## src/rtl/multicycle_ctrl_pkg.sv

```systemverilog
// Shared encodings for the multicycle RISC-V control unit:
// state codes, opcodes, datapath select values and the opcode class bundle.
package multicycle_ctrl_pkg;

    typedef enum logic [2:0] {
        S_FETCH  = 3'd0,
        S_DECODE = 3'd1,
        S_EXEC   = 3'd2,
        S_MEM    = 3'd3,
        S_WB     = 3'd4,
        S_TRAP   = 3'd5
    } state_t;

    localparam logic [6:0] OP_R     = 7'b0110011;
    localparam logic [6:0] OP_I     = 7'b0010011;
    localparam logic [6:0] OP_LW    = 7'b0000011;
    localparam logic [6:0] OP_SW    = 7'b0100011;
    localparam logic [6:0] OP_BR    = 7'b1100011;
    localparam logic [6:0] OP_JAL   = 7'b1101111;
    localparam logic [6:0] OP_JALR  = 7'b1100111;
    localparam logic [6:0] OP_AUIPC = 7'b0010111;
    localparam logic [6:0] OP_LUI   = 7'b0110111;

    localparam logic [1:0] SRC_A_PC    = 2'b00;
    localparam logic [1:0] SRC_A_OLDPC = 2'b01;
    localparam logic [1:0] SRC_A_RS1   = 2'b10;
    localparam logic [1:0] SRC_A_ZERO  = 2'b11;

    localparam logic [1:0] SRC_B_RS2  = 2'b00;
    localparam logic [1:0] SRC_B_IMM  = 2'b01;
    localparam logic [1:0] SRC_B_FOUR = 2'b10;

    localparam logic [1:0] ALU_ADD    = 2'b00;
    localparam logic [1:0] ALU_BRANCH = 2'b01;
    localparam logic [1:0] ALU_FUNCT  = 2'b10;

    localparam logic [1:0] WB_ALUOUT = 2'b00;
    localparam logic [1:0] WB_MDR    = 2'b01;
    localparam logic [1:0] WB_PC     = 2'b10;

    localparam logic PC_SRC_ALU    = 1'b0;
    localparam logic PC_SRC_ALUOUT = 1'b1;

    typedef struct packed {
        logic r;
        logic i;
        logic lw;
        logic sw;
        logic br;
        logic jal;
        logic jalr;
        logic auipc;
        logic lui;
    } op_class_t;

endpackage

```

## src/rtl/multicycle_ctrl_opcode_class.sv

```systemverilog
// Maps a 7-bit opcode onto a one-hot instruction class and a legal flag.
module opcode_class
    import multicycle_ctrl_pkg::*;
(
    input  logic [6:0] opcode,
    output op_class_t  cls,
    output logic       legal
);

    always_comb begin
        cls = '0;
        case (opcode)
            OP_R:     cls.r     = 1'b1;
            OP_I:     cls.i     = 1'b1;
            OP_LW:    cls.lw    = 1'b1;
            OP_SW:    cls.sw    = 1'b1;
            OP_BR:    cls.br    = 1'b1;
            OP_JAL:   cls.jal   = 1'b1;
            OP_JALR:  cls.jalr  = 1'b1;
            OP_AUIPC: cls.auipc = 1'b1;
            OP_LUI:   cls.lui   = 1'b1;
            default:  cls = '0;
        endcase
    end

    assign legal = |cls;

endmodule

```

## src/rtl/multicycle_ctrl.sv

```systemverilog
// Multicycle RISC-V control FSM: FETCH/DECODE/EXEC/MEM/WB with a sticky TRAP.
// All outputs are decoded combinationally from state, opcode and handshakes.
module multicycle_ctrl
    import multicycle_ctrl_pkg::*;
(
    input  logic       clk,
    input  logic       reset,
    input  logic [6:0] opcode,
    input  logic       branch_taken,
    input  logic       mem_ready,
    output logic       mem_req,
    output logic       mem_we,
    output logic       mem_is_data,
    output logic       ir_write,
    output logic       pc_write,
    output logic       reg_write,
    output logic [1:0] alu_src_a,
    output logic [1:0] alu_src_b,
    output logic [1:0] alu_op,
    output logic [1:0] wb_sel,
    output logic       pc_src,
    output logic       instr_retired,
    output logic       illegal,
    output logic [2:0] state
);

    state_t    cur;
    state_t    nxt;
    op_class_t cls;
    logic      legal;

    opcode_class u_class (
        .opcode (opcode),
        .cls    (cls),
        .legal  (legal)
    );

    always_ff @(posedge clk) begin
        if (reset) cur <= S_FETCH;
        else       cur <= nxt;
    end

    assign state = cur;

    always_comb begin
        nxt           = S_FETCH;
        mem_req       = 1'b0;
        mem_we        = 1'b0;
        mem_is_data   = 1'b0;
        ir_write      = 1'b0;
        pc_write      = 1'b0;
        reg_write     = 1'b0;
        alu_src_a     = SRC_A_PC;
        alu_src_b     = SRC_B_RS2;
        alu_op        = ALU_ADD;
        wb_sel        = WB_ALUOUT;
        pc_src        = PC_SRC_ALU;
        instr_retired = 1'b0;
        illegal       = 1'b0;
        // Reset keeps every output at its idle default for the whole cycle.
        if (!reset) begin
            case (cur)
                S_FETCH: begin
                    mem_req   = 1'b1;
                    alu_src_a = SRC_A_PC;
                    alu_src_b = SRC_B_FOUR;
                    nxt       = S_FETCH;
                    if (mem_ready) begin
                        ir_write = 1'b1;
                        pc_write = 1'b1;
                        nxt      = S_DECODE;
                    end
                end
                S_DECODE: begin
                    alu_src_a = SRC_A_OLDPC;
                    alu_src_b = SRC_B_IMM;
                    nxt       = legal ? S_EXEC : S_TRAP;
                end
                S_EXEC: begin
                    nxt = S_WB;
                    unique case (1'b1)
                        cls.r: begin
                            alu_src_a = SRC_A_RS1;
                            alu_op    = ALU_FUNCT;
                        end
                        cls.i: begin
                            alu_src_a = SRC_A_RS1;
                            alu_src_b = SRC_B_IMM;
                            alu_op    = ALU_FUNCT;
                        end
                        cls.lw, cls.sw: begin
                            alu_src_a = SRC_A_RS1;
                            alu_src_b = SRC_B_IMM;
                            nxt       = S_MEM;
                        end
                        cls.br: begin
                            alu_src_a     = SRC_A_RS1;
                            alu_op        = ALU_BRANCH;
                            pc_write      = branch_taken;
                            pc_src        = branch_taken;
                            instr_retired = 1'b1;
                            nxt           = S_FETCH;
                        end
                        cls.jal, cls.auipc: begin
                            alu_src_a = SRC_A_OLDPC;
                            alu_src_b = SRC_B_IMM;
                        end
                        cls.jalr: begin
                            alu_src_a = SRC_A_RS1;
                            alu_src_b = SRC_B_IMM;
                        end
                        cls.lui: begin
                            alu_src_a = SRC_A_ZERO;
                            alu_src_b = SRC_B_IMM;
                        end
                        default: nxt = S_FETCH;
                    endcase
                end
                S_MEM: begin
                    mem_req     = 1'b1;
                    mem_is_data = 1'b1;
                    mem_we      = cls.sw;
                    nxt         = S_MEM;
                    if (mem_ready) begin
                        nxt           = cls.lw ? S_WB : S_FETCH;
                        instr_retired = !cls.lw;
                    end
                end
                S_WB: begin
                    reg_write     = 1'b1;
                    instr_retired = 1'b1;
                    if (cls.lw) begin
                        wb_sel = WB_MDR;
                    end else if (cls.jal || cls.jalr) begin
                        wb_sel   = WB_PC;
                        pc_write = 1'b1;
                        pc_src   = PC_SRC_ALUOUT;
                    end
                    nxt = S_FETCH;
                end
                S_TRAP: begin
                    illegal = 1'b1;
                    nxt     = S_TRAP;
                end
                default: nxt = S_FETCH;
            endcase
        end
    end

endmodule

```

## config.mk

```make
export PLATFORM = ihp-sg13g2
export DESIGN_NAME = multicycle_ctrl
export DESIGN_NICKNAME = d
export VERILOG_FILES = /design/src/rtl/multicycle_ctrl_pkg.sv /design/src/rtl/multicycle_ctrl_opcode_class.sv /design/src/rtl/multicycle_ctrl.sv
export SDC_FILE = /design/constraint.sdc
export NUM_CORES = 1
export LEC_CHECK = 0
export BUFFER_PORTS_ARGS = -buffer_cell sg13g2_buf_2
export CAP_MARGIN = 10
export CORE_AREA = 25 25 88 91
export CTS_CLUSTER_DIAMETER = 30
export DETAILED_ROUTE_END_ITERATION = 6
export DIE_AREA = 0 0 113 116
export PLACE_DENSITY = 0.53
export SYNTH_ARGS = -nofsm -noshare
export SYNTH_HDL_FRONTEND = slang
export SYNTH_SLANG_ARGS = --single-unit
```

## constraint.sdc

```tcl
create_clock -name clk -period 3.25 [get_ports clk]
set_clock_uncertainty 0.2 [all_clocks]
set_input_delay 0.325 -clock clk [delete_from_list [all_inputs] [get_ports clk]]
set_output_delay 0.325 -clock clk [all_outputs]
set_load 0.05 [all_outputs]
```

==> results.tsv, run 1 <==
metric	value	unit
status	completed	
netlist_area	811	um2
globalplace.congestion	0.560	
cts_htree_levels	1	
grt_pass1_vias	620	
crit_family	simple AND/OR/NAND/NOR gates	
hold_viol	0	
rsz0062_at_grt	false	
end_kind	primary output	
required	2.72	ns
antenna_found_initial	0	
final_core_util	28.4	%
drc	0	
ant_nets	0	
grt_pass1_wl	3.93	mm
slowest_stage	or4_1	
period_share	56.8	%
multi_input_comb_area	606	um2
grt_overflow_total	0	
ys_ff_latch	3	
crit_top_cell	buf_2	
fillers	291	
register_area	147	um2
drv_fanout	0	
timing.slew.headroom	91.6	%
powerDensity	117	nW/um2
cts_made_buffers	3	
p_seq_share	40.4	%
drtIter0Drc	48	
root_buffer	buf_2	
cts_post_setup_buffers_inserted	0	
setup_violations	0	
die_area	13100	um2
dp_hpwl	2.34	mm
cp_max_fo	4	
syn_area_per_cell	10.5	um2
p_sw	0.0445	mW
cts.clk_slew.worst_paths	0.03	ns
viasPerCell	5.32	
coreArea	4010	um2
antenna_cells	0	
path_buf_inv	3	
fin_tns_setup	0	ns
power.internal	0.0883	mW
totalWireLength	2.61	mm
min_path_type	in2reg	
routedWlPerCell	22.9	um
cp.arrival	1.32	ns
cts_sinks	3	
worstPathCellList	buf_2 > nand3b_1 > or4_1 > or3_1 > inv_2 > a21o_2 > or2_1 > buf_2	
swShare	33.4	%
ctsResizeCount	0	
placed_cells	110	
ctsHoldBuffers	0	
clkLatencyLatePin	0.13	ns
cap_violations	0	
layout-drive-gt1-share	31.6	%
tightest_slew	0.211	ns
ioPinCount	31	
vdd_ir_drop_max	1.44	mV
maxSlewViolCount	0	
yosysSeqAreaShare	18.1	%
power_leakage	182	nW
layoutNonFillerInstCount	114	
yosysWarnings	1	
cts_tree	done	
largest_register_ffs	3	
rows	17	
crit_path_max_incr_delay	0.25	ns
finalCriticalPeriod	1.85	ns
dieHeight	116	um
grt_max_degree	9	
port_buffers	30	
synthCells	77	
grt_use_total	2.75	%
dr_total_vias	607	
fp.dieW	113	um
nNetsFinal	126	
p_comb_share	36.7	%
cts_max_path_buffers	2	
clkPwrFrac	22.9	%
total_power	0.133	mW
nWellTaps	0	
yosys.cell_types.count	23	
whs	0.150	ns
first_pass_iters	4	
area_growth	40.3	%
start_util	20.2	%
worst-setup-path-type	in2out	
max_freq	541	MHz
crit_path_start_kind	input port	
## area by class of cell
class / instances / area share, %
repair buffers: 31 / 24.6
inverters: 9 / 4.47
flip-flops and latches: 3 / 12.9
multi-input cells: 64 / 53.3
tie cells: 3 / 1.91
clock inverters: 1 / 0.478
clock buffers: 3 / 2.39
## power groups by stage
stage	registers, mW	logic, mW	clock network, mW
finish	0.0537	0.0488	0.0304
global route	0.0539	0.0533	0.0335
CTS	0.0537	0.0494	0.0308
detailed placement	0.0541	0.0493	0
global placement	0.0540	0.0492	0
floorplan	0.0580	0.0275	0
## cells by family after synthesis
| group | after synthesis | share of synthesized area, % |
|---|---|---|
| compound gates | 15 | 18.8 |
| xor+xnor | 1 | 1.79 |
| buf+inv | 9 | 6.27 |
| flops | 3 | 18.1 |
| mux | 1 | 2.46 |
| other cells | 1 | 0.895 |
| simple gates | 47 | 51.7 |
## layout by cell type, fill, tap and decap left out, types with 3 or more instances in the layout
cell      count
nand2b_1      6
inv_1         9
nand3b_1      3
nor2_1        8
o21ai_1       5
or2_1         5
a22oi_1       4
tiehi         3
a21oi_1       4
buf_2        33
nor3_1        8
dfrbpq_1      3
nand2_1       8
## layer usage
| layer | vias to the layer above | wire length, um | GRT usage (%) |
|---|---|---|---|
| Metal5 | - | 0 | 0 |
| Metal1 | 334 | - | - |
| Metal2 | 269 | 1500 | 7.21 |
| Metal4 | 0 | 12 | 0 |
| Metal3 | 4 | 1100 | 4.09 |
## stage by stage
stage          setup slack (ns)  instance area, um2
2_1_floorplan              1.04                 826
3_3_place_gp               1.42                1100
3_5_place_dp               1.39                1100
4_1_cts                    1.39                1140
5_1_grt                    1.33                1140
6_report                   1.40                1140
## Yosys cell counts
master	n	area share, %
or3_1	1	1.6
inv_1	8	5.4
nand3b_1	3	4.7
tiehi	1	0.90
a21o_2	1	1.8
dfrbpq_1	3	18
inv_2	1	0.90
or4_1	1	1.8
mux2_2	1	2.5
a21oi_1	4	4.5
nor2b_1	2	2.2
nor2_1	8	7.2
nor3_1	8	9.0
a22oi_1	4	5.4
and2_1	2	2.2
nand2_1	8	7.2
nand2b_1	6	6.7
o21ai_1	5	5.6
nor4_1	1	1.3
nand3_1	2	2.2
xor2_1	1	1.8
or2_1	5	5.6
a21o_1	1	1.6
## final timing paths
check,startpoint,endpoint,slack [ns],cells past startpoint
max,opcode[1],pc_write,1.40,8
min,reset,state[2]$_SDFF_PP0_,0.15,2
max reg2reg,state[0]$_SDFF_PP0_,state[1]$_SDFF_PP0_,2.11,5
min reg2reg,state[2]$_SDFF_PP0_,state[0]$_SDFF_PP0_,0.26,3
No activity file was read; power rests on OpenSTA's default activity.
==> run 2: changes to the inputs <==
--- a/config.mk
+++ b/config.mk
@@ -5,13 +5,14 @@
 export SDC_FILE = /design/constraint.sdc
 export NUM_CORES = 1
 export LEC_CHECK = 0
+export ABC_AREA = 1
 export BUFFER_PORTS_ARGS = -buffer_cell sg13g2_buf_2
 export CAP_MARGIN = 10
 export CORE_AREA = 25 25 88 91
 export CTS_CLUSTER_DIAMETER = 30
 export DETAILED_ROUTE_END_ITERATION = 6
 export DIE_AREA = 0 0 113 116
-export PLACE_DENSITY = 0.53
+export PLACE_DENSITY = 0.54
 export SYNTH_ARGS = -nofsm -noshare
 export SYNTH_HDL_FRONTEND = slang
 export SYNTH_SLANG_ARGS = --single-unit
==> constraint.sdc (replaced) <==
create_clock -name clk -period 1.85 [get_ports clk]
set_clock_uncertainty 0.2 [all_clocks]
set_input_delay 0.185 -clock clk [delete_from_list [all_inputs] [get_ports clk]]
set_output_delay 0.185 -clock clk [all_outputs]
set_load 0.05 [all_outputs]
==> results.tsv, run 2 <==
metric	value	unit	change
timing.slew.headroom	92.5	%	+0.87 points
root_buffer	buf_2		
power.internal	0.152	mW	+72%
largest_register_ffs	3		unchanged
yosysWarnings	1		unchanged
globalplace.congestion	0.508		-9.2%
final_common_cell	buf_2		
cts_htree_levels	1		unchanged
cap_violations	0		unchanged
drc	0		unchanged
fillers	293		+0.69%
finalCriticalPeriod	1.50	ns	
syn_area_per_cell	10.2	um2	-3.4%
synth_most_common_cell	inv_1		
crit_path_start_kind	register		
fp.dieW	113	um	unchanged
setup_violations	0		unchanged
grt_use_total	2.65	%	-0.094 points
synth_area_leaders	dfrbpq_1 (17%), nand3_1 (11%), nand2_1 (10%)		
hp-start	mem_ready		
max_freq	668	MHz	
synth_ff_type	dfrbpq_1		
ys_ff_latch	3		unchanged
ctsHoldBuffers	0		unchanged
rsz0062_at_grt	false		
multi_input_comb_area	615	um2	+1.5%
yosysTopAreaCell	dfrbpq_1		
cts_max_path_buffers	2		unchanged
required	1.46	ns	-1.26 ns
dr_total_vias	572		-5.8%
antenna_found_initial	0		unchanged
port_buffers	30		unchanged
start_util	21.3	%	+1.1 points
layout-drive-gt1-share	40.8	%	+9.3 points
dp_hpwl	2.27	mm	-2.7%
drtIter0Drc	34		-29%
routedWlPerCell	21.2	um	-7.5%
coreArea	4010	um2	unchanged
whs	0.156	ns	+0.00631 ns
total_power	0.238	mW	+79%
netlist_area	855	um2	+5.4%
cp_max_fo	5		+1
swShare	36.0	%	+2.5 points
synthDominantCellAreaShare	17.2	%	-0.93 points
grt_pass1_vias	615		-0.81%
metal4_wirelength	5	um	-58%
cp.arrival	1.11	ns	-0.21 ns
nWellTaps	0		unchanged
worst-setup-path-type	reg2out		
grt_pass1_wl	3.87	mm	-1.7%
nNetsFinal	132		+4.8%
maxSlewViolCount	0		unchanged
cts_made_buffers	3		unchanged
cts.clk_slew.worst_paths	0.03	ns	about the same
power_leakage	180	nW	-1.2%
crit_path_max_incr_delay	0.23	ns	-0.02 ns
first_pass_iters	4		unchanged
tightest_slew	0.189	ns	-0.0218 ns
yosys.cell_types.count	21		-8.7%
cts_post_setup_buffers_inserted	0		unchanged
slowest_stage	dfrbpq_1		
p_comb_share	37.2	%	+0.5 points
rows	17		unchanged
powerDensity	201	nW/um2	+72%
clkLatencyLatePin	0.13	ns	about the same
grt_max_degree	8		-1
startpoint	state[1]$_SDFF_PP0_		
wl_metal3	920	um	-16%
end_kind	primary output		
fin_tns_setup	0	ns	unchanged
mostFrequentLayoutCells	buf_2 (33), inv_1 (14), nor2_1 (12), nand2_1 (12), nand3_1 (10)		
die_area	13100	um2	unchanged
yosysSeqAreaShare	17.2	%	-0.93 points
hold_viol	0		unchanged
clkPwrFrac	22.0	%	-0.9 points
register_area	147	um2	unchanged
p_seq_share	40.8	%	+0.4 points
ant_nets	0		unchanged
r2r-start	state[0]$_SDFF_PP0_		
p_sw	0.0856	mW	+93%
cts_tree	done		
min_path_type	in2reg		
viasPerCell	4.77		-10%
ctsResizeCount	0		unchanged
totalWireLength	2.54	mm	-2.6%
vdd_ir_drop_max	1.06	mV	-26%
period_share	81.0	%	
synthCells	84		+9.1%
grt_overflow_total	0		unchanged
ioPinCount	31		unchanged
drv_fanout	0		unchanged
status	completed		
dieHeight	116	um	unchanged
drt-metal2-wl	1.62	mm	+7.7%
worstPathCellList	inv_2 > nor3_2 > inv_1 > nor2_1 > inv_1 > nor3_2 > nand2_1 > nand3_1 > buf_2		
area_growth	38.6	%	
cts_sinks	3		unchanged
ys_top_cells_by_count	inv_1 (13), nand2_1 (12), nor2_1 (12)		
antenna_cells	0		unchanged
[run 2: power by group through the flow]
stage / sequential [mW] / combinational (mW) / clock (mW)
2_1_floorplan: 0.104 / 0.0507 / 0
5_1_grt: 0.0975 / 0.0959 / 0.0566
6_report: 0.0970 / 0.0886 / 0.0523
3_5_place_dp: 0.0979 / 0.0896 / 0
4_1_cts: 0.0971 / 0.0896 / 0.0537
3_3_place_gp: 0.0977 / 0.0887 / 0
[run 2: logic make-up after synthesis]
logic type / after synthesis / synth area share, %
other cells: 1 / 0.849
flops: 3 / 17.2
buf+inv: 16 / 11.3
simple gates: 52 / 56.9
compound gates: 12 / 13.8
[run 2: area by class of cell]
type	count	share of cell area [%]
Timing Repair Buffer	30	23.0
Sequential cell	3	12.4
Tie cell	3	1.84
Clock inverter	1	0.459
Multi-Input combinational cell	64	51.9
Inverter	16	8.12
Clock buffer	3	2.30
[run 2: stage by stage]
stage                     cells  instance area [um2]  worst slack, ns  util (%)
after detailed placement    116                 1150            0.463      28.7
after global placement      116                 1150            0.454      28.7
after CTS                   120                 1180            0.350      29.5
final                       120                 1180            0.352      29.5
after floorplan              86                  880            0.129         -
after global routing        120                 1180            0.253      29.5
[run 2: final timing paths]
path                    endpoint  slack (ns)  depth (start not counted)
max                     pc_write        0.35                          9
min          state[1]$_SDFF_PP0_        0.16                          4
max reg2reg  state[0]$_SDFF_PP0_        0.74                          6
min reg2reg  state[1]$_SDFF_PP0_        0.27                          3
[run 2: worst max-delay path, delay by kind of cell (launching register included)]
family	cells	cell delay, ns
buffers and inverters	4	0.38
and+or+nand+nor	5	0.37
DFF	1	0.23
[run 2: metal layers]
layer	vias up	track usage, %	part of all wire (%)
Metal3	2	3.30	36
Metal4	0	0	0.20
Metal2	227	7.77	64
Metal5	-	0	0
Metal1	343	-	-
==> run 3: changes to the inputs <==
--- a/config.mk
+++ b/config.mk
@@ -5,14 +5,14 @@
 export SDC_FILE = /design/constraint.sdc
 export NUM_CORES = 1
 export LEC_CHECK = 0
-export ABC_AREA = 1
+export ABC_AREA = 0
 export BUFFER_PORTS_ARGS = -buffer_cell sg13g2_buf_2
 export CAP_MARGIN = 10
 export CORE_AREA = 25 25 88 91
 export CTS_CLUSTER_DIAMETER = 30
 export DETAILED_ROUTE_END_ITERATION = 6
 export DIE_AREA = 0 0 113 116
-export PLACE_DENSITY = 0.54
+export PLACE_DENSITY = 0.55
 export SYNTH_ARGS = -nofsm -noshare
 export SYNTH_HDL_FRONTEND = slang
 export SYNTH_SLANG_ARGS = --single-unit
==> constraint.sdc (replaced) <==
create_clock -name clk -period 1.2 [get_ports clk]
set_clock_uncertainty 0.2 [all_clocks]
set_input_delay 0.12 -clock clk [delete_from_list [all_inputs] [get_ports clk]]
set_output_delay 0.12 -clock clk [all_outputs]
set_load 0.05 [all_outputs]
==> results.tsv, run 3 (synthesis results as in run 1) <==
metric	value	unit	change
grt_max_degree	9		+1
nNetsFinal	167		+27%
grt_use_total	3.53	%	+0.88 points
cp_max_fo	7		+2
viasPerCell	5.12		+7.3%
highest_layer	Metal4		
dieHeight	116	um	unchanged
ant_nets	0		unchanged
drc	0		unchanged
layoutNonFillerInstCount	155		+29%
hp-start	reset		
power_leakage	152	nW	-15%
cp.arrival	1.11	ns	about the same
min_path_type	in2reg		
cts_tree	done		
root_buffer	buf_2		
area_growth	135	%	
first_pass_iters	4		unchanged
nWellTaps	0		unchanged
dp_hpwl	2.61	mm	+15%
clkLatencyLatePin	0.14	ns	about the same
period_share	119	%	
dr_total_vias	793		+39%
status	finished, violations left		
drtIter0Drc	54		+59%
totalWireLength	3.30	mm	+30%
cts_max_path_buffers	2		unchanged
placed_cell_area	1400	um2	+22%
maxSlewViolCount	0		unchanged
rows	17		unchanged
worst-setup-path-type	reg2out		
antenna_cells	0		unchanged
start_util	20.2	%	-1.1 points
final_core_util	47.5	%	+18 points
ioPinCount	31		unchanged
layout-drive-gt1-share	49.7	%	+8.8 points
wl_metal3	1.22	mm	+33%
metal4_wirelength	69	um	+1300%
register_area	152	um2	+3.7%
violations	setup timing		
coreArea	4010	um2	unchanged
multi_input_comb_area	688	um2	+12%
die_area	13100	um2	unchanged
largest_register_ffs	3		unchanged
finalCriticalPeriod	1.43	ns	
fin_ws	-0.231	ns	-0.584 ns
rsz0062_at_grt	true		
max_freq	699	MHz	
cts.clk_slew.worst_paths	0.03	ns	about the same
port_buffers	30		unchanged
globalplace.congestion	0.557		+9.6%
grt_pass1_vias	813		+32%
grt_overflow_total	0		unchanged
timing.slew.headroom	92.1	%	-0.34 points
mostFrequentLayoutCells	buf_2 (30), buf_1 (24), buf_8 (18)		
grt_pass1_wl	5.10	mm	+32%
routedWlPerCell	21.3	um	+0.37%
setup_violations	17		+17
hold_viol	0		unchanged
placed_cells	142		+22%
tightest_slew	0.197	ns	+0.00854 ns
startpoint	state[2]$_SDFF_PP0_		
drt-metal2-wl	2.00	mm	+24%
cts_htree_levels	1		unchanged
design_area	1910	um2	+61%
end_kind	primary output		
cap_violations	0		unchanged
ctsHoldBuffers	0		unchanged
required	0.88	ns	-0.58 ns
r2r-start	state[2]$_SDFF_PP0_		
fillers	249		-15%
final_common_cell	buf_2		
drv_fanout	0		unchanged
fp.dieW	113	um	unchanged
cts_sinks	3		unchanged
antenna_found_initial	0		unchanged
powerDensity	226	nW/um2	+12%
cts_made_buffers	3		unchanged
vdd_ir_drop_max	2.94	mV	+180%
crit_path_start_kind	register		
==> run 3: changes by cell type in the layout (fill, tap and decap cells not counted), sizes merged, moves of 2 or more <==
cell	previous run	this run
nand3	10	2
a22oi	0	4
nor2	15	8
nor4	3	1
buf	33	75
a21oi	7	4
nor2b	0	2
nand3b	0	3
nand2	14	8
or2	0	5
nor3	6	8
inv	17	10
nand2b	2	6
==> run 3: worst paths after layout <==
kind                                       endpoint  slack [ns]  depth (start not counted)
worst min-delay path            state[2]$_SDFF_PP0_        0.07                          3
worst max-delay path                   alu_src_b[0]       -0.23                          8
worst max register to register  state[2]$_SDFF_PP0_       -0.02                          9
worst min register to register  state[0]$_SDFF_PP0_        0.35                          5
==> run 3: routing by layer <==
layer	GRT usage, %	vias up
Metal1	-	417
Metal2	9.99	356
Metal3	4.68	20
Metal4	0	0
Metal5	0	-
==> run 3: timing repair <==
item | in CTS | in global routing
gates cloned | 0 | 0
resized for setup | 44 | 18
setup endpoints to repair | 16 | 17
pin swaps | 11 | 11
setup buffers | 12 | 4
==> run 3: through the flow <==
| step | setup TNS [ns] | hold WS, ns | power, mW | setup WS, ns |
|---|---|---|---|---|
| 3_5_place_dp | -0.546 | 0.191 | 0.303 | -0.174 |
| 4_1_cts | -1.99 | 0.0603 | 0.424 | -0.232 |
| 3_3_place_gp | -0.411 | 0.186 | 0.302 | -0.153 |
| 5_1_grt | -3.11 | 0.0744 | 0.458 | -0.289 |
| 2_1_floorplan | -1.28 | -0.0273 | 0.238 | -0.423 |
| 6_report | -1.98 | 0.0704 | 0.430 | -0.231 |
==> run 3: worst max-delay path: stages (launching register included) <==
cell      delay, ns
dfrbpq_2       0.18
buf_2          0.08
buf_8          0.08
nand2b_1       0.11
nor2_2         0.10
buf_2          0.10
nand2b_1       0.06
o21ai_1        0.11
buf_4          0.16
==> run 3: final cells by class <==
| type | count | area share (%) |
|---|---|---|
| inverters | 9 | 3.24 |
| flip-flops and latches | 3 | 8.00 |
| repair buffers | 72 | 49.8 |
| tie cells | 3 | 1.14 |
| multi-input cells | 64 | 36.1 |
| clock inverters | 1 | 0.286 |
| clock buffers | 3 | 1.43 |
==> run 3: report_power, final <==
part           total [mW]  internal (mW)  switching (mW)
Combinational       0.203         0.0955           0.107
Clock              0.0820         0.0511          0.0308
Sequential          0.145          0.144         0.00139
Total               0.430          0.290           0.139
